Note: the PDK is modified. The flow below ran on IHP SG13G2 with a modified .lib file, in which the cells' delays, pin capacitances and power were randomly rescaled. The results are therefore not those of the original IHP SG13G2. The other PDK files (.lef, .gds, wire RC) are unchanged.

File: config.mk
export PLATFORM = ihp-sg13g2
export DESIGN_NAME = seg7_scan_driver
export DESIGN_NICKNAME = d
export VERILOG_FILES = /design/src/rtl/seg7_scan_driver.sv
export SDC_FILE = /design/constraint.sdc
export NUM_CORES = 1
export LEC_CHECK = 0
export BUFFER_PORTS_ARGS = -buffer_cell sg13g2_buf_2
export CAP_MARGIN = 20
export CORE_AREA = 18 18 131 89
export DETAILED_ROUTE_END_ITERATION = 8
export DIE_AREA = 0 0 149 107
export LIB_FILES = /design/modified/sg13g2_stdcell_typ_1p20V_25C.lib
export PLACE_DENSITY = 0.73
export SLEW_MARGIN = 20
export SYNTH_ARGS = -nofsm -noshare
export SYNTH_HDL_FRONTEND = slang
export SYNTH_SLANG_ARGS = --single-unit
export TNS_END_PERCENT = 50
File: constraint.sdc
create_clock -name clk -period 1.5 [get_ports clk]
set_clock_uncertainty 0.15 [all_clocks]
set_input_delay 0.3 -clock clk [delete_from_list [all_inputs] [get_ports clk]]
set_output_delay 0.3 -clock clk [all_outputs]
set_load 0.05 [all_outputs]
File: src/rtl/seg7_scan_driver.sv
// Multiplexed 7-segment driver: shadow-loaded digit codes scanned onto a shared segment bus.
// Optional leading-zero blanking is enabled by defining LEADING_ZERO_SUPPRESS_EN.
module seg7_scan_driver #(
  parameter int unsigned DIGITS   = 4,
  parameter int unsigned SCAN_DIV = 1024,
  parameter int unsigned CNT_W    = 10
) (
  input  logic                  clk,
  input  logic                  rst,
  input  logic                  load,
  input  logic [4*DIGITS-1:0]   nibbles,
  input  logic [DIGITS-1:0]     blank,
  output logic [6:0]            seg,
  output logic [DIGITS-1:0]     dig_sel,
  output logic                  frame_done
);

  localparam int unsigned IDX_W = (DIGITS > 1) ? $clog2(DIGITS) : 1;

  logic [CNT_W-1:0]         r_cnt;
  logic [IDX_W-1:0]         r_idx;
  logic [DIGITS-1:0][3:0]   r_code;
  logic [DIGITS-1:0]        r_blank;

  logic                     w_slot_end;
  logic                     w_frame_end;
  logic [DIGITS-1:0]        w_dark;
  logic [6:0]               w_seg;

  function automatic logic [6:0] f_decode(input logic [3:0] code);
    logic [6:0] s;
    case (code)
      4'd0:    s = 7'b1111110;
      4'd1:    s = 7'b0110000;
      4'd2:    s = 7'b1101101;
      4'd3:    s = 7'b1111001;
      4'd4:    s = 7'b0110011;
      4'd5:    s = 7'b1011011;
      4'd6:    s = 7'b1011111;
      4'd7:    s = 7'b1110010;
      4'd8:    s = 7'b1111111;
      4'd9:    s = 7'b1111011;
      4'd15:   s = 7'b0000001;
      default: s = 7'b0000000;
    endcase
    return s;
  endfunction

`ifdef LEADING_ZERO_SUPPRESS_EN
  logic [DIGITS-1:0] w_supp;

  // Walk from the most significant digit; a zero stays dark while everything above is zero or dark.
  always_comb begin
    logic v_all_zero_above;
    v_all_zero_above = 1'b1;
    w_supp           = '0;
    for (int k = DIGITS - 1; k >= 0; k--) begin
      w_supp[k]        = (k != 0) && v_all_zero_above && (r_code[k] == 4'd0);
      v_all_zero_above = v_all_zero_above && ((r_code[k] == 4'd0) || r_blank[k]);
    end
  end

  assign w_dark = r_blank | w_supp;
`else
  assign w_dark = r_blank;
`endif

  always_comb begin
    w_slot_end  = (r_cnt == CNT_W'(SCAN_DIV - 1));
    w_frame_end = w_slot_end && (r_idx == IDX_W'(DIGITS - 1));
    w_seg       = w_dark[r_idx] ? 7'b0000000 : f_decode(r_code[r_idx]);
  end

  // Shadow registers, scan counters and registered display outputs.
  always_ff @(posedge clk) begin
    if (rst) begin
      r_cnt      <= '0;
      r_idx      <= '0;
      r_code     <= '0;
      r_blank    <= '1;
      seg        <= '0;
      dig_sel    <= '0;
      frame_done <= 1'b0;
    end else begin
      if (load) begin
        r_code  <= nibbles;
        r_blank <= blank;
      end

      if (w_slot_end) begin
        r_cnt <= '0;
        if (r_idx == IDX_W'(DIGITS - 1)) r_idx <= '0;
        else                             r_idx <= r_idx + IDX_W'(1);
      end else begin
        r_cnt <= r_cnt + CNT_W'(1);
      end

      // First cycle of every slot is a dark guard cycle against ghosting.
      if (r_cnt == '0) begin
        seg     <= '0;
        dig_sel <= '0;
      end else begin
        seg     <= w_seg;
        dig_sel <= DIGITS'(1) << r_idx;
      end

      frame_done <= w_frame_end;
    end
  end

endmodule

File: ihp-sg13g2_excerpts/config.mk
# Excerpt of ihp-sg13g2/config.mk
# The design's config.mk overrides what is set with ?=.
export DONT_USE_CELLS += \
sg13g2_lgcp_1 \
sg13g2_sighold \
sg13g2_slgcp_1 \
sg13g2_dfrbp_2
export IO_PLACER_V ?= Metal2
export IO_PLACER_H ?= Metal3
export CORE_MARGIN ?= 17.5
export PLACE_DENSITY ?= 0.65
export MIN_ROUTING_LAYER    ?= Metal2
export MAX_ROUTING_LAYER    ?= Metal5
File: ihp-sg13g2_excerpts/tech.lef
# Excerpt of ihp-sg13g2/lef/sg13g2_tech.lef
LAYER Metal2
  TYPE ROUTING ;
  DIRECTION VERTICAL ;
  PITCH 0.48 ;
  WIDTH 0.20 ;
END Metal2
LAYER Metal3
  TYPE ROUTING ;
  DIRECTION HORIZONTAL ;
  PITCH 0.42 ;
  WIDTH 0.20 ;
END Metal3
LAYER Metal4
  TYPE ROUTING ;
  DIRECTION VERTICAL ;
  PITCH 0.48 ;
  WIDTH 0.20 ;
END Metal4
LAYER Metal5
  TYPE ROUTING ;
  DIRECTION HORIZONTAL ;
  PITCH 0.42 ;
  WIDTH 0.20 ;
END Metal5
# Excerpt of ihp-sg13g2/lef/sg13g2_stdcell.lef
SITE CoreSite
  CLASS CORE ;
  SIZE 0.48 BY 3.78 ;
END CoreSite
File: ihp-sg13g2_excerpts/setRC.tcl
# Excerpt of ihp-sg13g2/setRC.tcl
# Resistance in kohm and capacitance in pF, per um of wire. Final timing uses extracted values instead.
set_layer_rc -layer Metal2 -resistance 2.53519E-03 -capacitance 1.69121E-04
set_layer_rc -layer Metal3 -resistance 1.54329E-03 -capacitance 1.82832E-04
set_layer_rc -layer Metal4 -resistance 6.31424E-04 -capacitance 1.66454E-04
set_layer_rc -layer Metal5 -resistance 6.84051E-04 -capacitance 8.57431E-05
set_wire_rc -signal -resistance 2.07259E-03 -capacitance 1.73072E-04
set_wire_rc -clock -resistance 2.48603E-03 -capacitance 1.44812E-04
File: ihp-sg13g2_excerpts/modified/cells.lib
/* modified .lib (not the original values) */
/* An excerpt, not the whole library; the values are the modified ones that the flow read. Cells:
   for some kinds of gate, the type with the most total area after synthesis of run 1. Some cells of
   the worst setup path after layout of run 1 are included. Some of that path's arcs have their
   delay table, with only the index points near the path's slews and loads. Further tables are
   examples, with their first few index points only. Everything else is left out. */
/* /design/modified/sg13g2_stdcell_typ_1p20V_25C.lib (modified) */
library (sg13g2_stdcell_typ_1p20V_25C) {
  delay_model : table_lookup;
  capacitive_load_unit (1,pf);
  leakage_power_unit : "1pW";
  time_unit : "1ns";
  voltage_unit : "1V";
  input_threshold_pct_fall : 50;
  input_threshold_pct_rise : 50;
  nom_voltage : 1.2;
  output_threshold_pct_fall : 50;
  output_threshold_pct_rise : 50;
  slew_lower_threshold_pct_fall : 20;
  slew_lower_threshold_pct_rise : 20;
  slew_upper_threshold_pct_fall : 80;
  slew_upper_threshold_pct_rise : 80;
  power_lut_template (POWER_7x7ds1) {
    variable_1 : input_transition_time;
    variable_2 : total_output_net_capacitance;
  }
  lu_table_template (TIMING_DELAY_7x7ds1) {
    variable_1 : input_net_transition;
    variable_2 : total_output_net_capacitance;
  }
  power_lut_template (passive_POWER_7x1ds1) {
    variable_1 : input_transition_time;
  }
  cell (sg13g2_a21oi_1) {
    area : 9.072;
    cell_leakage_power : 191.177;
    pin (Y) {
      direction : "output";
      function : "!((A1*A2)+B1)";
      timing () {
        related_pin : "A1";
        timing_sense : negative_unate;
        timing_type : combinational;
        cell_rise (TIMING_DELAY_7x7ds1) {
          index_1 ("0.0186, 0.0966");
          index_2 ("0.001, 0.0234");
          values ( \
            "0.0731799, 0.278777", \
            "0.113331, 0.329413" \
          );
        }
      }
      internal_power () {
        related_pin : "B1";
        rise_power (POWER_7x7ds1) {
          index_1 ("0.0186, 0.0966");
          index_2 ("0.001, 0.0234");
          values ( \
            "0.00174178, 0.0020893", \
            "0.00169561, 0.00189601" \
          );
        }
      }
    }
    pin (A1) {
      direction : "input";
      capacitance : 0.00232072;
    }
    pin (A2) {
      direction : "input";
      capacitance : 0.00234811;
    }
    pin (B1) {
      direction : "input";
      capacitance : 0.00221628;
    }
  }
  cell (sg13g2_and4_1) {
    area : 14.5152;
    cell_leakage_power : 188.367;
    pin (X) {
      direction : "output";
      function : "(A*B*C*D)";
      timing () {
        related_pin : "A";
        timing_sense : positive_unate;
        timing_type : combinational;
        cell_rise (TIMING_DELAY_7x7ds1) {
          index_1 ("0.0186, 0.0966, 0.174");
          index_2 ("0.001, 0.0234");
          values ( \
            "0.139953, 0.241879", \
            "0.176948, 0.279718", \
            "0.207163, 0.311061" \
          );
        }
      }
    }
    pin (A) {
      direction : "input";
      capacitance : 0.0020854;
    }
    pin (B) {
      direction : "input";
      capacitance : 0.0021963;
    }
    pin (C) {
      direction : "input";
      capacitance : 0.00219225;
    }
    pin (D) {
      direction : "input";
      capacitance : 0.00219925;
    }
  }
  cell (sg13g2_buf_1) {
    area : 7.2576;
    cell_leakage_power : 108.111;
    pin (X) {
      direction : "output";
      function : "A";
    }
    pin (A) {
      direction : "input";
      capacitance : 0.00226339;
    }
  }
  cell (sg13g2_buf_2) {
    area : 9.072;
    pin (X) {
      direction : "output";
      function : "A";
      timing () {
        related_pin : "A";
        timing_sense : positive_unate;
        timing_type : combinational;
        cell_fall (TIMING_DELAY_7x7ds1) {
          index_1 ("0.0186, 0.0966");
          index_2 ("0.001, 0.0468");
          values ( \
            "0.0909611, 0.182626", \
            "0.14502, 0.238622" \
          );
        }
      }
    }
    pin (A) {
      direction : "input";
      capacitance : 0.00261926;
    }
  }
  cell (sg13g2_dfrbpq_1) {
    area : 48.9888;
    cell_leakage_power : 439.044;
    pin (Q) {
      direction : "output";
      function : "IQ";
      timing () {
        related_pin : "CLK";
        timing_sense : non_unate;
        timing_type : rising_edge;
        cell_rise (TIMING_DELAY_7x7ds1) {
          index_1 ("0.0186, 0.0966");
          index_2 ("0.001, 0.0234");
          values ( \
            "0.167254, 0.237065", \
            "0.207455, 0.277881" \
          );
        }
      }
    }
    pin (CLK) {
      direction : "input";
      capacitance : 0.00199417;
      internal_power () {
        rise_power (passive_POWER_7x1ds1) {
          index_1 ("0.0186, 0.0966");
          values ( \
            "0.00950025, 0.00916803" \
          );
        }
      }
    }
    pin (D) {
      direction : "input";
      capacitance : 0.00102213;
    }
    pin (RESET_B) {
      direction : "input";
      capacitance : 0.0036624;
    }
    ff (IQ,IQN) {
      clear : "RESET_B'";
      clocked_on : "CLK";
      next_state : "D";
    }
  }
  cell (sg13g2_dlygate4sd3_1) {
    area : 16.3296;
    pin (X) {
      direction : "output";
      function : "A";
      timing () {
        related_pin : "A";
        timing_sense : positive_unate;
        timing_type : combinational;
        cell_fall (TIMING_DELAY_7x7ds1) {
          index_1 ("0.0186, 0.0966, 0.174");
          index_2 ("0.001, 0.0234");
          values ( \
            "0.534806, 0.651207", \
            "0.599092, 0.715458", \
            "0.652945, 0.769405" \
          );
        }
      }
    }
    pin (A) {
      direction : "input";
      capacitance : 0.00150175;
    }
  }
  cell (sg13g2_inv_1) {
    area : 5.4432;
    cell_leakage_power : 80.6441;
    pin (Y) {
      direction : "output";
      function : "!(A)";
      timing () {
        related_pin : "A";
        timing_sense : negative_unate;
        timing_type : combinational;
        cell_rise (TIMING_DELAY_7x7ds1) {
          index_1 ("0.0186, 0.0966");
          index_2 ("0.001, 0.0234, 0.039");
          values ( \
            "0.0263228, 0.108668, 0.164015", \
            "0.0509868, 0.163045, 0.220598" \
          );
        }
      }
    }
    pin (A) {
      direction : "input";
      capacitance : 0.0025807;
    }
  }
  cell (sg13g2_mux4_1) {
    area : 38.1024;
    cell_leakage_power : 725.361;
    pin (X) {
      direction : "output";
      function : "(A0*(!S0*!S1))+(A1*(S0*!S1))+(A2*(!S0*S1))+(A3*(S0*S1))";
      timing () {
        related_pin : "A0";
        timing_sense : positive_unate;
        timing_type : combinational;
        cell_rise (TIMING_DELAY_7x7ds1) {
          index_1 ("0.0186, 0.0966");
          index_2 ("0.001, 0.0234, 0.039");
          values ( \
            "0.118244, 0.186771, 0.225442", \
            "0.146584, 0.215226, 0.253912" \
          );
        }
      }
      internal_power () {
        related_pin : "S1";
        rise_power (POWER_7x7ds1) {
          index_1 ("0.0186, 0.0966, 0.174");
          index_2 ("0.001, 0.0234");
          values ( \
            "0.00438752, 0.00456405", \
            "0.00456062, 0.00477444", \
            "0.00472107, 0.00488279" \
          );
        }
      }
    }
    pin (A0) {
      direction : "input";
      capacitance : 0.00233722;
    }
    pin (A1) {
      direction : "input";
      capacitance : 0.00231818;
    }
    pin (A2) {
      direction : "input";
      capacitance : 0.00233608;
    }
    pin (A3) {
      direction : "input";
      capacitance : 0.00238796;
    }
    pin (S0) {
      direction : "input";
      capacitance : 0.00692898;
    }
    pin (S1) {
      direction : "input";
      capacitance : 0.00421516;
    }
  }
  cell (sg13g2_nand2b_1) {
    area : 9.072;
    cell_leakage_power : 142.766;
    pin (Y) {
      direction : "output";
      function : "!(!A_N*B)";
    }
    pin (A_N) {
      direction : "input";
      capacitance : 0.00161437;
    }
    pin (B) {
      direction : "input";
      capacitance : 0.00217827;
    }
  }
  cell (sg13g2_nand3b_1) {
    area : 12.7008;
    pin (Y) {
      direction : "output";
      function : "!(!A_N*B*C)";
      timing () {
        related_pin : "A_N";
        timing_sense : positive_unate;
        timing_type : combinational;
        cell_fall (TIMING_DELAY_7x7ds1) {
          index_1 ("0.0186, 0.0966, 0.174");
          index_2 ("0.0234, 0.039");
          values ( \
            "0.22476, 0.322747", \
            "0.257919, 0.356186", \
            "0.278391, 0.376856" \
          );
        }
      }
    }
    pin (A_N) {
      direction : "input";
      capacitance : 0.00160024;
    }
    pin (B) {
      direction : "input";
      capacitance : 0.00214062;
    }
    pin (C) {
      direction : "input";
      capacitance : 0.00215268;
    }
  }
  cell (sg13g2_nor2_1) {
    area : 7.2576;
    cell_leakage_power : 142.628;
    pin (Y) {
      direction : "output";
      function : "!(A+B)";
    }
    pin (A) {
      direction : "input";
      capacitance : 0.00218929;
    }
    pin (B) {
      direction : "input";
      capacitance : 0.00210172;
    }
  }
  cell (sg13g2_nor3_1) {
    area : 9.072;
    pin (Y) {
      direction : "output";
      function : "!(A+B+C)";
      timing () {
        related_pin : "A";
        timing_sense : negative_unate;
        timing_type : combinational;
        cell_rise (TIMING_DELAY_7x7ds1) {
          index_1 ("0.174, 0.3294");
          index_2 ("0.001, 0.0234, 0.039");
          values ( \
            "0.140266, 0.386373, 0.549619", \
            "0.164969, 0.433184, 0.599234" \
          );
        }
      }
    }
    pin (A) {
      direction : "input";
      capacitance : 0.00216791;
    }
    pin (B) {
      direction : "input";
      capacitance : 0.00217603;
    }
    pin (C) {
      direction : "input";
      capacitance : 0.00208711;
    }
  }
  cell (sg13g2_o21ai_1) {
    area : 9.072;
    cell_leakage_power : 192.493;
    pin (Y) {
      direction : "output";
      function : "!((A1+A2)*B1)";
      timing () {
        related_pin : "A1";
        timing_sense : negative_unate;
        timing_type : combinational;
        cell_rise (TIMING_DELAY_7x7ds1) {
          index_1 ("0.0186, 0.0966, 0.174");
          index_2 ("0.001, 0.0234");
          values ( \
            "0.0915729, 0.306369", \
            "0.130627, 0.350764", \
            "0.156021, 0.388758" \
          );
        }
      }
    }
    pin (A1) {
      direction : "input";
      capacitance : 0.00350641;
    }
    pin (A2) {
      direction : "input";
      capacitance : 0.00347422;
    }
    pin (B1) {
      direction : "input";
      capacitance : 0.00333802;
    }
  }
  cell (sg13g2_or2_1) {
    area : 9.072;
    cell_leakage_power : 133.278;
    pin (X) {
      direction : "output";
      function : "(A+B)";
      timing () {
        related_pin : "A";
        timing_sense : positive_unate;
        timing_type : combinational;
        cell_rise (TIMING_DELAY_7x7ds1) {
          index_1 ("0.0186, 0.0966, 0.174");
          index_2 ("0.001, 0.0234");
          values ( \
            "0.0653854, 0.141916", \
            "0.108495, 0.185632", \
            "0.136297, 0.214442" \
          );
        }
      }
    }
    pin (A) {
      direction : "input";
      capacitance : 0.00190094;
    }
    pin (B) {
      direction : "input";
      capacitance : 0.00176878;
    }
  }
  cell (sg13g2_tiehi) {
    area : 7.2576;
    cell_leakage_power : 61.5501;
    pin (L_HI) {
      direction : "output";
      function : "1";
    }
  }
  cell (sg13g2_xor2_1) {
    area : 14.5152;
    cell_leakage_power : 171.88;
    pin (X) {
      direction : "output";
      function : "(A^B)";
      timing () {
        related_pin : "A";
        timing_sense : non_unate;
        timing_type : combinational;
        cell_rise (TIMING_DELAY_7x7ds1) {
          index_1 ("0.0186, 0.0966, 0.174");
          index_2 ("0.001, 0.0234");
          values ( \
            "0.0516791, 0.167787", \
            "0.0768588, 0.196915", \
            "0.092268, 0.221434" \
          );
        }
      }
    }
    pin (A) {
      direction : "input";
      capacitance : 0.00482603;
    }
    pin (B) {
      direction : "input";
      capacitance : 0.00431391;
    }
  }
}
# results with the modified .lib
# Word level (Yosys, flattened, before mapping)
# Memory sizes are Yosys's and may differ from the RTL's. A register that Yosys moved wholly into a read port is not among the register bits.
# Cells that the tools add are included.
[totals]
ff_bits = 37
latch_bits = 0
ram_bits = 0
romBits = 112
out_inout_bits = 12
elab_cells = 26
memories = 1
[mem_list]
columns = ["memory", "depth", "word_bits", "read_ports", "rd_ports_with_merged_regs", "wr", "line", "source"]
rows = [
  ["(name not given)", 16, 7, 1, 1, 0, "32", "case (code)"],
]
[classes]
n_addsub = 2
mul = 0
div = 0
order_cmp = 1
eq_ne = 2
n_shift = 1
mux = 5
bitwise = 0
n_reduce_logical = 5
[op_table]
columns = ["operator", "count"]
rows = [
  ["$add 10x1->10 const B", 1],
  ["$eq 10x10->1 const B", 1],
  ["$logic_not 10->1", 1],
  ["$bmux 4 s2", 1],
  ["$mux 4", 1],
  ["$reduce_or 2->1", 2],
  ["$shl 1x2->4 const A", 1],
  ["$lt 2x3->1 const B", 1],
  ["$reduce_or 3->1", 1],
  ["$add 2x1->2 const B", 1],
  ["$bmux 1 s2", 1],
  ["$eq 2x2->1 const B", 1],
  ["$mux 2", 1],
  ["$logic_and 1x1->1", 1],
  ["$mux 1", 1],
]

# Longest topological paths before layout
# Gate-level depths: netlist of run 1.
[logic_depth]
ltp_word = 3
ltp_mapped = 6

# Worst setup path before layout of run 1
# OpenSTA, ideal clock, no wires.
[synth_timing]
kind = "flip-flop to flip-flop"
start = "register r_cnt[0]"
end = "register r_idx[1]"
setup_ns = 0.146
arrival_time_ns = 1.010
required_time_ns = 1.204
setup_slack_ns = 0.194
stages_incl_launch_ff = 6
path_buffers = 1
synth_period_minus_slack_ns = 1.306
cell_sequence = "dfrbpq_1 -> and4_1 -> buf_4 -> nand4_1 -> o21ai_1 -> a21oi_1"
[synth_via]
elab_chain_len = 1
[synth_rtl]
columns = ["item", "line", "source"]
rows = [
  ["start, declared", "20", "logic [CNT_W-1:0] r_cnt;"],
  ["start signal, assigned", "95", "r_cnt <= r_cnt + CNT_W'(1);"],
  ["$eq 10x10->1", "69", "w_slot_end = (r_cnt == CNT_W'(SCAN_DIV - 1));"],
  ["end signal, assigned", "93", "else r_idx <= r_idx + IDX_W'(1);"],
  ["end, declared", "21", "logic [IDX_W-1:0] r_idx;"],
]
# No other way between the ends.
# A chain may end at the register's enable or synchronous reset.

# Worst setup path after layout of run 1
[layout_timing]
start = "input port rst"
end = "register seg[2]"
[layout_via]
elab_chain_len = 1
[layout_rtl]
columns = ["item", "line", "source"]
rows = [
  ["start, declared", "9", "input logic rst,"],
  ["$reduce_or 3->1 (no source line)", "--", ""],
  ["end, declared", "13", "output logic [6:0] seg,"],
]
# No other way between the ends.

# Use of the excerpt's cells after synthesis of run 1
[synth_cell_usage]
columns = ["cell_type", "count", "total_area_um2"]
rows = [
  ["dfrbpq_1", 44, 2155.5],
  ["a21oi_1", 21, 190.5],
  ["mux4_1", 5, 190.5],
  ["nand2b_1", 19, 172.4],
  ["nor2_1", 18, 130.6],
  ["xor2_1", 6, 87.1],
  ["buf_1", 8, 58.1],
  ["or2_1", 6, 54.4],
  ["nor3_1", 5, 45.4],
  ["o21ai_1", 4, 36.3],
  ["and4_1", 2, 29.0],
  ["inv_1", 5, 27.2],
  ["nand3b_1", 2, 25.4],
  ["buf_2", 1, 9.1],
  ["tiehi", 1, 7.3],
  ["other types (12)", 48, 502.5],
  ["all cells", 195, 3721.3],
]

# Worst setup path after layout of run 1, arc by arc
# Loads are pin plus wire capacitance. Wire resistance can move a delay away from a plain table lookup.
[layout_path_start]
kind = "input port to flip-flop"
input_arrival_ns = 0.3000
[layout_path_arcs]
columns = ["cell_type", "pins", "edges", "input_wire_delay_ns", "input_slew_ns", "fanout", "load_pF", "arc_delay_ns"]
rows = [
  ["dlygate4sd3_1", "A -> X", "fall -> fall", 0.0001, 0.0001, 1, 0.0052, 0.5415],
  ["buf_2", "A -> X", "fall -> fall", 0.0000, 0.0640, 5, 0.0239, 0.1686],
  ["nand3b_1", "A_N -> Y", "fall -> fall", 0.0004, 0.0732, 7, 0.0250, 0.2581],
  ["nor3_1", "A -> Y", "fall -> rise", 0.0003, 0.2362, 1, 0.0088, 0.2391],
]
[layout_capture]
arrival_time_ns = 1.5082
required_time_ns = 1.5321
setup_slack_ns = 0.0238

# results with the modified .lib
==> results of run 1 <==
## layout make-up
| class | count | area (um2) | share of cell area, % |
|---|---|---|---|
| sequential | 44 | 2160 | 46.3 |
| multi-input combinational | 134 | 1430 | 30.7 |
| timing repair buffer | 56 | 561 | 12.0 |
| tie | 44 | 319 | 6.86 |
| clock buffer | 13 | 160 | 3.43 |
| inverter | 5 | 27.2 | 0.585 |
## final timing paths
kind / end / start / slack (ps)
setup / recovery: seg[2]$_SDFF_PP0_ / rst / 20
hold / removal: r_code[0]$_SDFFE_PP0P_ / nibbles[0] / 20
setup reg to reg: frame_done$_SDFF_PP0_ / r_cnt[0]$_SDFF_PP0_ / 130
hold reg to reg: r_cnt[3]$_SDFF_PP0_ / r_cnt[3]$_SDFF_PP0_ / 210
## flip-flops by register name, indices dropped and copies added, names as in the netlist
| register | flops |
|---|---|
| seg | 7 |
| frame_done | 1 |
| r_idx | 2 |
| r_blank | 4 |
| dig_sel | 4 |
| r_code | 16 |
| r_cnt | 10 |
## metrics by stage
| stage | cells | hold WS (ps) |
|---|---|---|
| 2_1_floorplan | 238 | 149 |
| 3_3_place_gp | 274 | 173 |
| 3_5_place_dp | 275 | 181 |
| 4_1_cts | 289 | 1.97 |
| 5_1_grt | 296 | 1.93 |
| 6_report | 296 | 22.9 |
## power groups by stage
stage,clock network (uW),registers [uW],logic (uW)
after floorplan,0,1430,60.3
after global placement,0,1430,106
after detailed placement,0,1430,108
after CTS,377,1400,110
after global routing,429,1400,137
final,358,1400,119
## per-layer routing
layer   vias up  track usage, %  part of all wire [%]  wire (um)
Metal1      856               -                     -          -
Metal2      660            13.1                    49       2990
Metal5        -               0                     0          0
Metal3       14            10.3                    50       3030
Metal4        0               0                   1.1         65
## cell families (layout without fill, tap and decap cells)
| family | after synthesis | count (layout) | share of synthesized area, % |
|---|---|---|---|
| simple gates | 87 | 87 | 20.3 |
| flops | 44 | 44 | 57.9 |
| compound gates | 27 | 27 | 6.68 |
| buf+inv | 16 | 74 | 3.56 |
| xor+xnor | 11 | 11 | 4.29 |
| mux | 9 | 9 | 7.07 |
| other cells | 1 | 44 | 0.195 |
## worst reg2reg max path, stage by stage (launching register included)
cell	delay [ps]
sg13g2_dfrbpq_1	260
sg13g2_and4_1	240
sg13g2_buf_1	210
sg13g2_and2_1	170
sg13g2_nand3_1	90
sg13g2_nor3_1	110
## layout by cell type (no fill, tap or decap)
cell type             count
sg13g2_dfrbpq_1          43
sg13g2_tiehi             44
sg13g2_dlygate4sd3_1      8
sg13g2_a21oi_1           20
sg13g2_nand2_1           20
sg13g2_buf_4              9
sg13g2_nor4_1             3
sg13g2_nand4_1            2
sg13g2_buf_2             36
sg13g2_or2_1              6
sg13g2_xor2_1             6
sg13g2_and2_1             2
sg13g2_xnor2_1            5
sg13g2_nand3b_1           2
sg13g2_dfrbpq_2           1
sg13g2_nand2b_1          19
sg13g2_o21ai_1            4
sg13g2_nor2_1            18
sg13g2_and4_1             2
sg13g2_and3_1             1
sg13g2_buf_8              1
sg13g2_nor3_1             5
sg13g2_mux2_1             4
sg13g2_buf_1             15
sg13g2_or3_1              1
sg13g2_a21oi_2            1
sg13g2_nand3_1            6
sg13g2_inv_1              5
sg13g2_a22oi_1            2
sg13g2_mux4_1             5
## what timing repair did
item / in CTS / in global routing
hold buffers: 1 / 7
gates resized for setup: 0 / 3
setup endpoints to repair: 0 / 6
hold endpoints to repair: 1 / 7
setup buffers: 0 / 0
==> metrics.log, run 1 <==
INFO  metric post-synth-top-area-fraction = 57.9%
INFO  metric critical_path.n_buffers_inverters = 2
INFO  metric crit_path_top_delay_cell = sg13g2_dlygate4sd3_1
INFO  metric worst_setup_path_end_kind = register
INFO  metric postSynthRegisterBits = 44
INFO  metric worst-path-max-fanout = 7
INFO  metric synth.area.top_cells = sg13g2_dfrbpq_1, sg13g2_mux4_1, sg13g2_a21oi_1
INFO  metric first_iter_violations = 82
INFO  metric worst-r2r-cell-count = 5
INFO  metric grt_max_degree = 9
INFO  metric vdd.ir_drop.worst = 3.16 mV
INFO  metric drv_fanout = 0
INFO  metric timing.final.setup_violations = 0
INFO  metric max_stage_delay = 540 ps
INFO  metric dp_slack = 66.4 ps
INFO  metric top_level_ports = 35
INFO  metric final_critical_path_setup_slack = 23.8 ps
INFO  metric grt_antenna_before_repair = 0
INFO  metric worstPathArrival = 1510 ps
INFO  metric grt_pass1_wl = 9860 um
INFO  metric critical_path_depth = 4
INFO  metric syn_area = 0.00372 mm2
INFO  metric kind_of_cell_adding_the_most_delay_to_the_critical_path = buffers and inverters
INFO  metric hold-path-cell-count = 3
INFO  metric power.share.clock = 19.0%
INFO  metric required = 1530 ps
INFO  metric leakage = 0.216 uW
INFO  metric tritoncts.num_buffers = 9
INFO  metric routed_vias = 1530
INFO  metric dpl_cell_area = 0.00436 mm2
INFO  metric status = finished, final reports clean
INFO  metric p_int = 1580 uW
INFO  metric yosys_warnings = 1
INFO  metric antenna_cells_inserted = 0
INFO  metric tap-cell-count = 0
INFO  metric comb_power_share = 6.3%
INFO  metric drive_above_1_share = 16.2%
INFO  metric synth_top_flop_cell = sg13g2_dfrbpq_1
INFO  metric gp_congestion = 0.511
INFO  metric globalRoute.totalOverflow = 0
INFO  metric initial_utilization = 48.7%
INFO  metric finalPower = 1880 uW
INFO  metric die_area = 0.0159 mm2
INFO  metric finalHoldViolCount = 0
INFO  metric final.period_utilization = 98.4%
INFO  metric setup_tns = 0 ps
INFO  metric final_max_slew_viol_count = 0
INFO  metric floorplan.core_area = 0.00764 mm2
INFO  metric clk-insertion-delay-late = 370 ps
INFO  metric timing.critical_path.from_type = input port
INFO  metric tritoncts = done
INFO  metric cts_sinks = 44
INFO  metric synth.largest_area_cell = sg13g2_dfrbpq_1
INFO  metric maxSlewHeadroom = 90.6%
INFO  metric crit_chain = dlygate4sd3_1 > buf_2 > nand3b_1 > nor3_1
INFO  metric num-nets-final = 317
INFO  metric fp.dieH = 107 um
INFO  metric die-width = 149 um
INFO  metric drt_first_pass_iters = 4
INFO  metric route.detailed.vias_per_inst = 5.17
INFO  metric wl_per_cell = 20.6 um
INFO  metric drc = 0
INFO  metric swShare = 16.0%
INFO  metric max_clock_freq = 677 MHz
INFO  metric timing.hold.worst.class = in -> reg
INFO  metric synth_common_cells = sg13g2_dfrbpq_1, sg13g2_a21oi_1, sg13g2_nand2_1
INFO  metric synth.lib_cells_used.distinct = 27
INFO  metric number_of_global_route_vias_before_repair = 1681
INFO  metric stdcell_area = 0.00466 mm2
INFO  metric hpwlAfterDp = 4670 um
INFO  metric cts-htree-levels = 3
INFO  metric seqPwrFrac = 74.7%
INFO  metric cts.reportedPaths.clkPinSlew = 60 ps
INFO  metric postLayoutCoreUtil = 60.9%
INFO  metric overall_track_demand_over_capacity_in_global_routing = 5.76%
INFO  metric cellPowerDensity = 404 mW/mm2
INFO  metric floorplan.rows = 18
INFO  metric cap_violations = 0
INFO  metric switchingPower = 301 uW
INFO  metric fillerInstances = 429
INFO  metric max-clock-path-buffers = 2
INFO  metric wl = 6090 um
INFO  metric timing.final.crit_period = 1480 ps
INFO  metric synth.yosys.seq_area_share = 57.9%
INFO  metric cts.root.buffer_cell = sg13g2_buf_4
INFO  metric antenna_left = 0
INFO  metric transition_at_the_pin_with_the_smallest_max_transition_slack = 236 ps
INFO  metric syn_inst = 195
INFO  metric synthesis.area_per_instance = 19.1 um2
INFO  metric yosys.cell_count.top_type = sg13g2_dfrbpq_1
INFO  metric buffer_ports.inserted = 34
INFO  metric syn_to_final_growth = 25.1%
INFO  metric timing_worst_setup_path_type = in -> reg
INFO  metric rsz0062_at_grt = true
Power figures use the tool's default switching activity.
==> run 2: changes to the inputs <==
Settings changed: SETUP_SLACK_MARGIN set to 0.2.
# results with the modified .lib
==> metrics.log, run 2 (same netlist as run 1, synthesis figures left out) <==
INFO  metric timing.critical_path.from_type = register
INFO  metric worst-path-max-fanout = 4 (-3)
INFO  metric globalRoute.totalOverflow = 0 (unchanged)
INFO  metric routed_vias = 1576 (+3.0%)
INFO  metric final_max_slew_viol_count = 0 (unchanged)
INFO  metric cts_sinks = 44 (unchanged)
INFO  metric finalPower = 1880 uW (-0.18%)
INFO  metric tap-cell-count = 0 (unchanged)
INFO  metric hpwlAfterDp = 4600 um (-1.6%)
INFO  metric syn_to_final_growth = 25.3%
INFO  metric cap_violations = 0 (unchanged)
INFO  metric maxSlewHeadroom = 90.4% (-0.18 points)
INFO  metric drt_first_pass_iters = 4 (unchanged)
INFO  metric floorplan.rows = 18 (unchanged)
INFO  metric max_stage_delay = 260 ps (-280 ps)
INFO  metric grt_pass1_wl = 9560 um (-3.0%)
INFO  metric stdcell_area = 0.00466 mm2 (+0.16%)
INFO  metric cts.reportedPaths.clkPinSlew = 70 ps (about the same)
INFO  metric required = 1580 ps (+50 ps)
INFO  metric layout.cells.most_common = sg13g2_tiehi
INFO  metric commonest_non_fill_non_tap_cells_in_the_layout = sg13g2_tiehi, sg13g2_dfrbpq_1, sg13g2_buf_2
INFO  metric metal2Wirelength = 3060 um (+2.2%)
INFO  metric max_flop_register = r_code
INFO  metric wl_metal4 = 102 um (+57%)
INFO  metric top_level_ports = 35 (unchanged)
INFO  metric swShare = 15.9% (-0.082 points)
INFO  metric gp_congestion = 0.513 (+0.45%)
INFO  metric overall_track_demand_over_capacity_in_global_routing = 5.55% (-0.21 points)
INFO  metric finalHoldViolCount = 0 (unchanged)
INFO  metric drive_above_1_share = 18.8% (+2.6 points)
INFO  metric route.detailed.vias_per_inst = 5.20 (+0.63%)
INFO  metric floorplan.core_area = 0.00764 mm2 (unchanged)
INFO  metric kind_of_cell_adding_the_most_delay_to_the_critical_path = simple AND/OR/NAND/NOR gates
INFO  metric worst_setup_path_end_kind = register
INFO  metric timing_worst_setup_path_type = reg -> reg
INFO  metric timing.hold.worst.class = in -> reg
INFO  metric timing.final.crit_period = 1420 ps (-53.7 ps)
INFO  metric cts-htree-levels = 3 (unchanged)
INFO  metric clk-insertion-delay-late = 360 ps (about the same)
INFO  metric crit_path_top_delay_cell = sg13g2_nand4_1
INFO  metric num-nets-final = 324 (+2.2%)
INFO  metric buffer_ports.inserted = 34 (unchanged)
INFO  metric final.period_utilization = 94.8% (-3.6 points)
INFO  metric drc = 0 (unchanged)
INFO  metric number_of_global_route_vias_before_repair = 1595 (-5.1%)
INFO  metric first_iter_violations = 71 (-13%)
INFO  metric crit_chain = and4_1 > nand4_1 > o21ai_1 > a21oi_2
INFO  metric cellPowerDensity = 403 mW/mm2 (-0.34%)
INFO  metric die-width = 149 um (unchanged)
INFO  metric critical_path.n_buffers_inverters = 0 (-2)
INFO  metric transition_at_the_pin_with_the_smallest_max_transition_slack = 241 ps (+4.46 ps)
INFO  metric switchingPower = 299 uW (-0.69%)
INFO  metric max-clock-path-buffers = 2 (unchanged)
INFO  metric die_area = 0.0159 mm2 (unchanged)
INFO  metric grt_antenna_before_repair = 0 (unchanged)
INFO  metric flip_flop_count_of_the_largest_register_after_layout = 16 (unchanged)
INFO  metric seqPwrFrac = 74.8% (about the same)
INFO  metric setup_tns = 0 ps (unchanged)
INFO  metric leakage = 0.219 uW (+1.2%)
INFO  metric tritoncts = done
INFO  metric timing.final.setup_violations = 0 (unchanged)
INFO  metric drv_fanout = 0 (unchanged)
INFO  metric worstPathArrival = 1500 ps (about the same)
INFO  metric postLayoutCoreUtil = 61.0% (+0.095 points)
INFO  metric top_regs = r_code (16), r_cnt (10), seg (7)
INFO  metric fp.dieH = 107 um (unchanged)
INFO  metric tritoncts.num_buffers = 9 (unchanged)
INFO  metric rsz0062_at_grt = true
INFO  metric max_clock_freq = 703 MHz (+3.8%)
INFO  metric status = finished, final reports clean
INFO  metric cts.root.buffer_cell = sg13g2_buf_4
INFO  metric metal3_length = 3110 um (+2.8%)
INFO  metric antenna_left = 0 (unchanged)
INFO  metric p_int = 1580 uW (about the same)
INFO  metric dpl_cell_area = 0.00436 mm2 (unchanged)
INFO  metric initial_utilization = 48.7% (unchanged)
INFO  metric wl_per_cell = 20.7 um (+0.71%)
INFO  metric grt_max_degree = 9 (unchanged)
INFO  metric comb_power_share = 6.3% (about the same)
INFO  metric fillerInstances = 408 (-4.9%)
INFO  metric antenna_cells_inserted = 0 (unchanged)
INFO  metric vdd.ir_drop.worst = 3.38 mV (+7.0%)
INFO  metric wl = 6270 um (+3.1%)
INFO  metric power.share.clock = 18.8% (-0.2 points)
INFO  metric holdWs = 26.2 ps (+3.37 ps)
[run 2: stage by stage]
| step | instances | worst slack [ps] |
|---|---|---|
| 2_1_floorplan | 238 | 217 |
| 3_3_place_gp | 275 | 188 |
| 3_5_place_dp | 275 | 142 |
| 4_1_cts | 288 | 181 |
| 5_1_grt | 303 | 25.2 |
| 6_report | 303 | 77.5 |
[run 2: layer usage]
metal   vias to the layer above  track usage [%]  part of all wire (%)
Metal5                        -                0                     0
Metal4                        0                0                   1.6
Metal3                       25             9.99                    50
Metal1                      871                -                     -
Metal2                      680             12.5                    49
[run 2: tightest hold or removal path: stages]
cell and delay [ps]:
sg13g2_buf_2 80, sg13g2_nand2_1 40, sg13g2_a21oi_1 80
[run 2: cell type report]
type | instances | area (um2) | area share [%]
clock buffers | 13 | 160 | 3.42
inverters | 5 | 29.0 | 0.623
multi-input cells | 134 | 1440 | 30.9
flip-flops and latches | 44 | 2170 | 46.5
tie cells | 44 | 319 | 6.85
repair buffers | 63 | 550 | 11.8
[run 2: final timing paths]
path              slack [ps]           startpoint                      to  depth (start not counted)
hold reg to reg          210  r_cnt[3]$_SDFF_PP0_     r_cnt[3]$_SDFF_PP0_                          2
setup / recovery          80  r_cnt[2]$_SDFF_PP0_   r_idx[1]$_SDFFE_PP0P_                          4
hold / removal            30           nibbles[7]  r_code[7]$_SDFFE_PP0P_                          3
setup reg to reg          80  r_cnt[2]$_SDFF_PP0_   r_idx[1]$_SDFFE_PP0P_                          4
[run 2: power groups by stage]
stage | combinational (uW) | sequential, uW | clock, uW
floorplan | 60.3 | 1430 | 0
global placement | 106 | 1430 | 0
detailed placement | 109 | 1430 | 0
CTS | 109 | 1400 | 372
global route | 137 | 1410 | 420
finish | 119 | 1410 | 354
[run 2: what timing repair did]
| action | in CTS | in global routing |
|---|---|---|
| setup buffers | 0 | 14 |
| endpoints found under the hold margin | 0 | 1 |
| resized for setup | 2 | 10 |
| pin swaps | 0 | 7 |
| setup endpoints to repair | 10 | 19 |
| hold buffers | 0 | 1 |
==> run 3: changes to the inputs <==
Settings changed: ABC_AREA set to 1, CORE_AREA 18 18 131 89 to 18 18 130 89, DIE_AREA 0 0 149 107 to 0 0 148 107.
# results with the modified .lib
==> metrics.log, run 3 <==
INFO  metric status = finished, final reports clean
INFO  metric gp_congestion = 0.505 (-1.6%)
INFO  metric hpwlAfterDp = 5050 um (+9.8%)
INFO  metric max_clock_freq = 723 MHz (+2.9%)
INFO  metric drt_first_pass_iters = 4 (unchanged)
INFO  metric timing.final.crit_period = 1380 ps (-40.0 ps)
INFO  metric route.detailed.vias_per_inst = 5.03 (-3.2%)
INFO  metric antenna_left = 0 (unchanged)
INFO  metric max-clock-path-buffers = 2 (unchanged)
INFO  metric timing.hold.worst.class = in -> reg
INFO  metric power.share.clock = 19.1% (+0.3 points)
INFO  metric syn_inst = 236 (+21%)
INFO  metric grt_max_degree = 9 (unchanged)
INFO  metric synth_top_flop_cell = sg13g2_dfrbpq_1
INFO  metric grt_antenna_before_repair = 0 (unchanged)
INFO  metric max_stage_delay = 270 ps (about the same)
INFO  metric crit_chain = nor2_2 > nand2_1 > nand4_1 > nor2_2 > inv_2 > nand2_1 > nor2b_1 > nor2_1
INFO  metric hold-path-cell-count = 3 (unchanged)
INFO  metric timing.final.setup_violations = 0 (unchanged)
INFO  metric top_level_ports = 35 (unchanged)
INFO  metric reg2reg_setup_slack = 120 ps (+40 ps)
INFO  metric postLayoutCoreUtil = 65.8% (+4.7 points)
INFO  metric tap-cell-count = 0 (unchanged)
INFO  metric synth.largest_area_cell = sg13g2_dfrbpq_1
INFO  metric clk-insertion-delay-late = 370 ps (about the same)
INFO  metric maxSlewHeadroom = 89.5% (-0.95 points)
INFO  metric drive_above_1_share = 23.3% (+4.5 points)
INFO  metric leakage = 0.200 uW (-8.6%)
INFO  metric synth.yosys.seq_area_share = 58.5% (+0.54 points)
INFO  metric swShare = 17.2% (+1.3 points)
INFO  metric routed_vias = 1817 (+15%)
INFO  metric syn_area = 0.00369 mm2 (-0.93%)
INFO  metric wl_metal4 = 132 um (+29%)
INFO  metric buffer_ports.inserted = 34 (unchanged)
INFO  metric grt_pass1_wl = 10900 um (+14%)
INFO  metric number_of_global_route_vias_before_repair = 1818 (+14%)
INFO  metric yosys.cell_count.top_type = sg13g2_nor2_1
INFO  metric final_max_slew_viol_count = 0 (unchanged)
INFO  metric worst-path-max-fanout = 7 (+3)
INFO  metric seqPwrFrac = 73.1% (-1.7 points)
INFO  metric fp.dieH = 107 um (unchanged)
INFO  metric tritoncts.num_buffers = 9 (unchanged)
INFO  metric placedCellCount = 317 (+15%)
INFO  metric regToRegEndpoint = seg[6]$_SDFF_PP0_
INFO  metric timing_worst_setup_path_type = reg -> reg
INFO  metric cts.reportedPaths.clkPinSlew = 60 ps (about the same)
INFO  metric timing.critical_path.from_type = register
INFO  metric cts_sinks = 44 (unchanged)
INFO  metric cts-htree-levels = 3 (unchanged)
INFO  metric worst_hold_path.endpoint = r_blank[3]$_SDFFE_PP1P_
INFO  metric worst-r2r-cell-count = 8 (+4)
INFO  metric setup_tns = 0 ps (unchanged)
INFO  metric fillerInstances = 400 (-2.0%)
INFO  metric worst_setup_path_end_kind = register
INFO  metric die_area = 0.0158 mm2 (-0.67%)
INFO  metric worstPathArrival = 1480 ps (-20 ps)
INFO  metric final.period_utilization = 92.2% (-2.7 points)
INFO  metric synth_common_cells = sg13g2_nor2_1, sg13g2_dfrbpq_1, sg13g2_nand2_1
INFO  metric reg2reg_from = r_idx[0]$_SDFFE_PP0P_
INFO  metric cap_violations = 0 (unchanged)
INFO  metric yosys_warnings = 1 (unchanged)
INFO  metric synthesis.area_per_instance = 15.6 um2 (-18%)
INFO  metric route.top_layer_used = Metal5
INFO  metric crit_path_top_delay_cell = sg13g2_dfrbpq_2
INFO  metric cts.root.buffer_cell = sg13g2_buf_4
INFO  metric floorplan.core_area = 0.00758 mm2 (-0.85%)
INFO  metric postSynthRegisterBits = 44 (unchanged)
INFO  metric first_iter_violations = 69 (-2.8%)
INFO  metric overall_track_demand_over_capacity_in_global_routing = 6.48% (+0.93 points)
INFO  metric vdd.ir_drop.worst = 4.51 mV (+34%)
INFO  metric layout.cells.most_common = sg13g2_nor2_1
INFO  metric metal3_length = 3280 um (+5.5%)
INFO  metric tritoncts = done
INFO  metric flip_flop_count_of_the_largest_register_after_layout = 16 (unchanged)
INFO  metric switchingPower = 332 uW (+11%)
INFO  metric cellPowerDensity = 387 mW/mm2 (-3.9%)
INFO  metric syn_to_final_growth = 35.1%
INFO  metric layoutNonFillerInstCount = 361 (+19%)
INFO  metric required = 1600 ps (+20 ps)
INFO  metric synth.area.top_cells = sg13g2_dfrbpq_1, sg13g2_nor2_1, sg13g2_nand2_1
INFO  metric post-synth-top-area-fraction = 58.5% (+0.54 points)
INFO  metric synth.lib_cells_used.distinct = 21 (-22%)
INFO  metric top_regs = r_code (16), r_cnt (10), seg (7)
INFO  metric comb_power_share = 7.8% (+1.5 points)
INFO  metric antenna_cells_inserted = 0 (unchanged)
INFO  metric transition_at_the_pin_with_the_smallest_max_transition_slack = 265 ps (+23.9 ps)
INFO  metric globalRoute.totalOverflow = 0 (unchanged)
INFO  metric drv_fanout = 0 (unchanged)
INFO  metric initial_utilization = 48.7% (about the same)
INFO  metric die-width = 148 um (-0.67%)
INFO  metric drc = 0 (unchanged)
INFO  metric hp_start = blank[3]
INFO  metric metal2Wirelength = 3470 um (+13%)
INFO  metric max_flop_register = r_code
INFO  metric rsz0062_at_grt = true
INFO  metric floorplan.rows = 18 (unchanged)
INFO  metric num-nets-final = 382 (+18%)
INFO  metric wl = 6900 um (+10%)
INFO  metric commonest_non_fill_non_tap_cells_in_the_layout = sg13g2_nor2_1, sg13g2_tiehi, sg13g2_dfrbpq_1
INFO  metric p_int = 1600 uW (+1.1%)
INFO  metric finalPower = 1930 uW (+2.7%)
INFO  metric wl_per_cell = 19.1 um (-7.7%)
INFO  metric finalHoldViolCount = 0 (unchanged)
INFO  metric holdWs = 23.4 ps (-2.80 ps)
run 3: changes by cell type after synthesis, moves of 4 or more:
cell / delta
sg13g2_mux2_1: -4
sg13g2_nor3_1: +23
sg13g2_nor2_1: +40
sg13g2_inv_1: +16
sg13g2_a21oi_1: -21
sg13g2_nand2_1: +17
sg13g2_or2_1: -6
sg13g2_xor2_1: -6
sg13g2_mux4_1: -5
sg13g2_nand2b_1: -18
run 3: layout make-up:
cell class,instances,area (um2),share of cell area [%]
inverter,23,145,2.91
clock buffer,13,160,3.20
tie,44,319,6.41
sequential,44,2160,43.3
timing repair buffer,75,749,15.0
multi-input combinational,162,1450,29.1
run 3: cell families (layout without fill, tap and decap cells):
group,count (synthesis),after routing,synth area share (%)
xor+xnor,2,2,0.787
simple gates,153,153,34.1
other cells,1,44,0.197
buf+inv,29,111,4.77
compound gates,7,7,1.72
flops,44,44,58.5
run 3: per-stage QoR:
step / worst slack [ps] / cell area [um2]
global placement: 76.1 / 4340
CTS: 189 / 4740
floorplan: 308 / 4000
global route: 2.28 / 4980
detailed placement: 103 / 4340
finish: 117 / 4980
run 3: layer usage:
layer | vias up | global-route usage (%)
Metal5 | - | 0
Metal4 | 2 | 0
Metal3 | 29 | 10.6
Metal2 | 795 | 16.1
Metal1 | 991 | -
run 3: worst max-delay path, delay by kind of cell, from the launching register on:
kind,cells,cell delay [ps]
buffers and inverters,1,60
DFF,1,270
and+or+nand+nor,7,790
run 3: timing repair:
action,in CTS,in global routing
hold buffers,9,6
resized for setup,8,23
setup buffers,9,7
endpoints found under the setup margin,18,24
gates cloned,0,0
pin swaps,8,18
hold endpoints to repair,9,6
run 3: power by group through the flow:
| stage | Clock [uW] | Sequential [uW] | Combinational, uW |
|---|---|---|---|
| 2_1_floorplan | 0 | 1440 | 66.1 |
| 3_3_place_gp | 0 | 1430 | 117 |
| 3_5_place_dp | 0 | 1430 | 121 |
| 4_1_cts | 384 | 1410 | 132 |
| 5_1_grt | 434 | 1410 | 173 |
| 6_report | 368 | 1410 | 150 |
run 3: worst max-delay path by stage:
stage / to / start / slack, ps / cells past startpoint
after floorplan: r_idx[0]$_SDFFE_PP0P_ / r_cnt[0]$_SDFF_PP0_ / 310 / 7
after global placement: seg[3]$_SDFF_PP0_ / r_idx[1]$_SDFFE_PP0P_ / 80 / 9
after detailed placement: seg[1]$_SDFF_PP0_ / rst / 100 / 6
after CTS: seg[6]$_SDFF_PP0_ / r_idx[1]$_SDFFE_PP0P_ / 190 / 9
after global routing: seg[6]$_SDFF_PP0_ / r_idx[0]$_SDFFE_PP0P_ / 2 / 8
final: seg[6]$_SDFF_PP0_ / r_idx[0]$_SDFFE_PP0P_ / 120 / 8
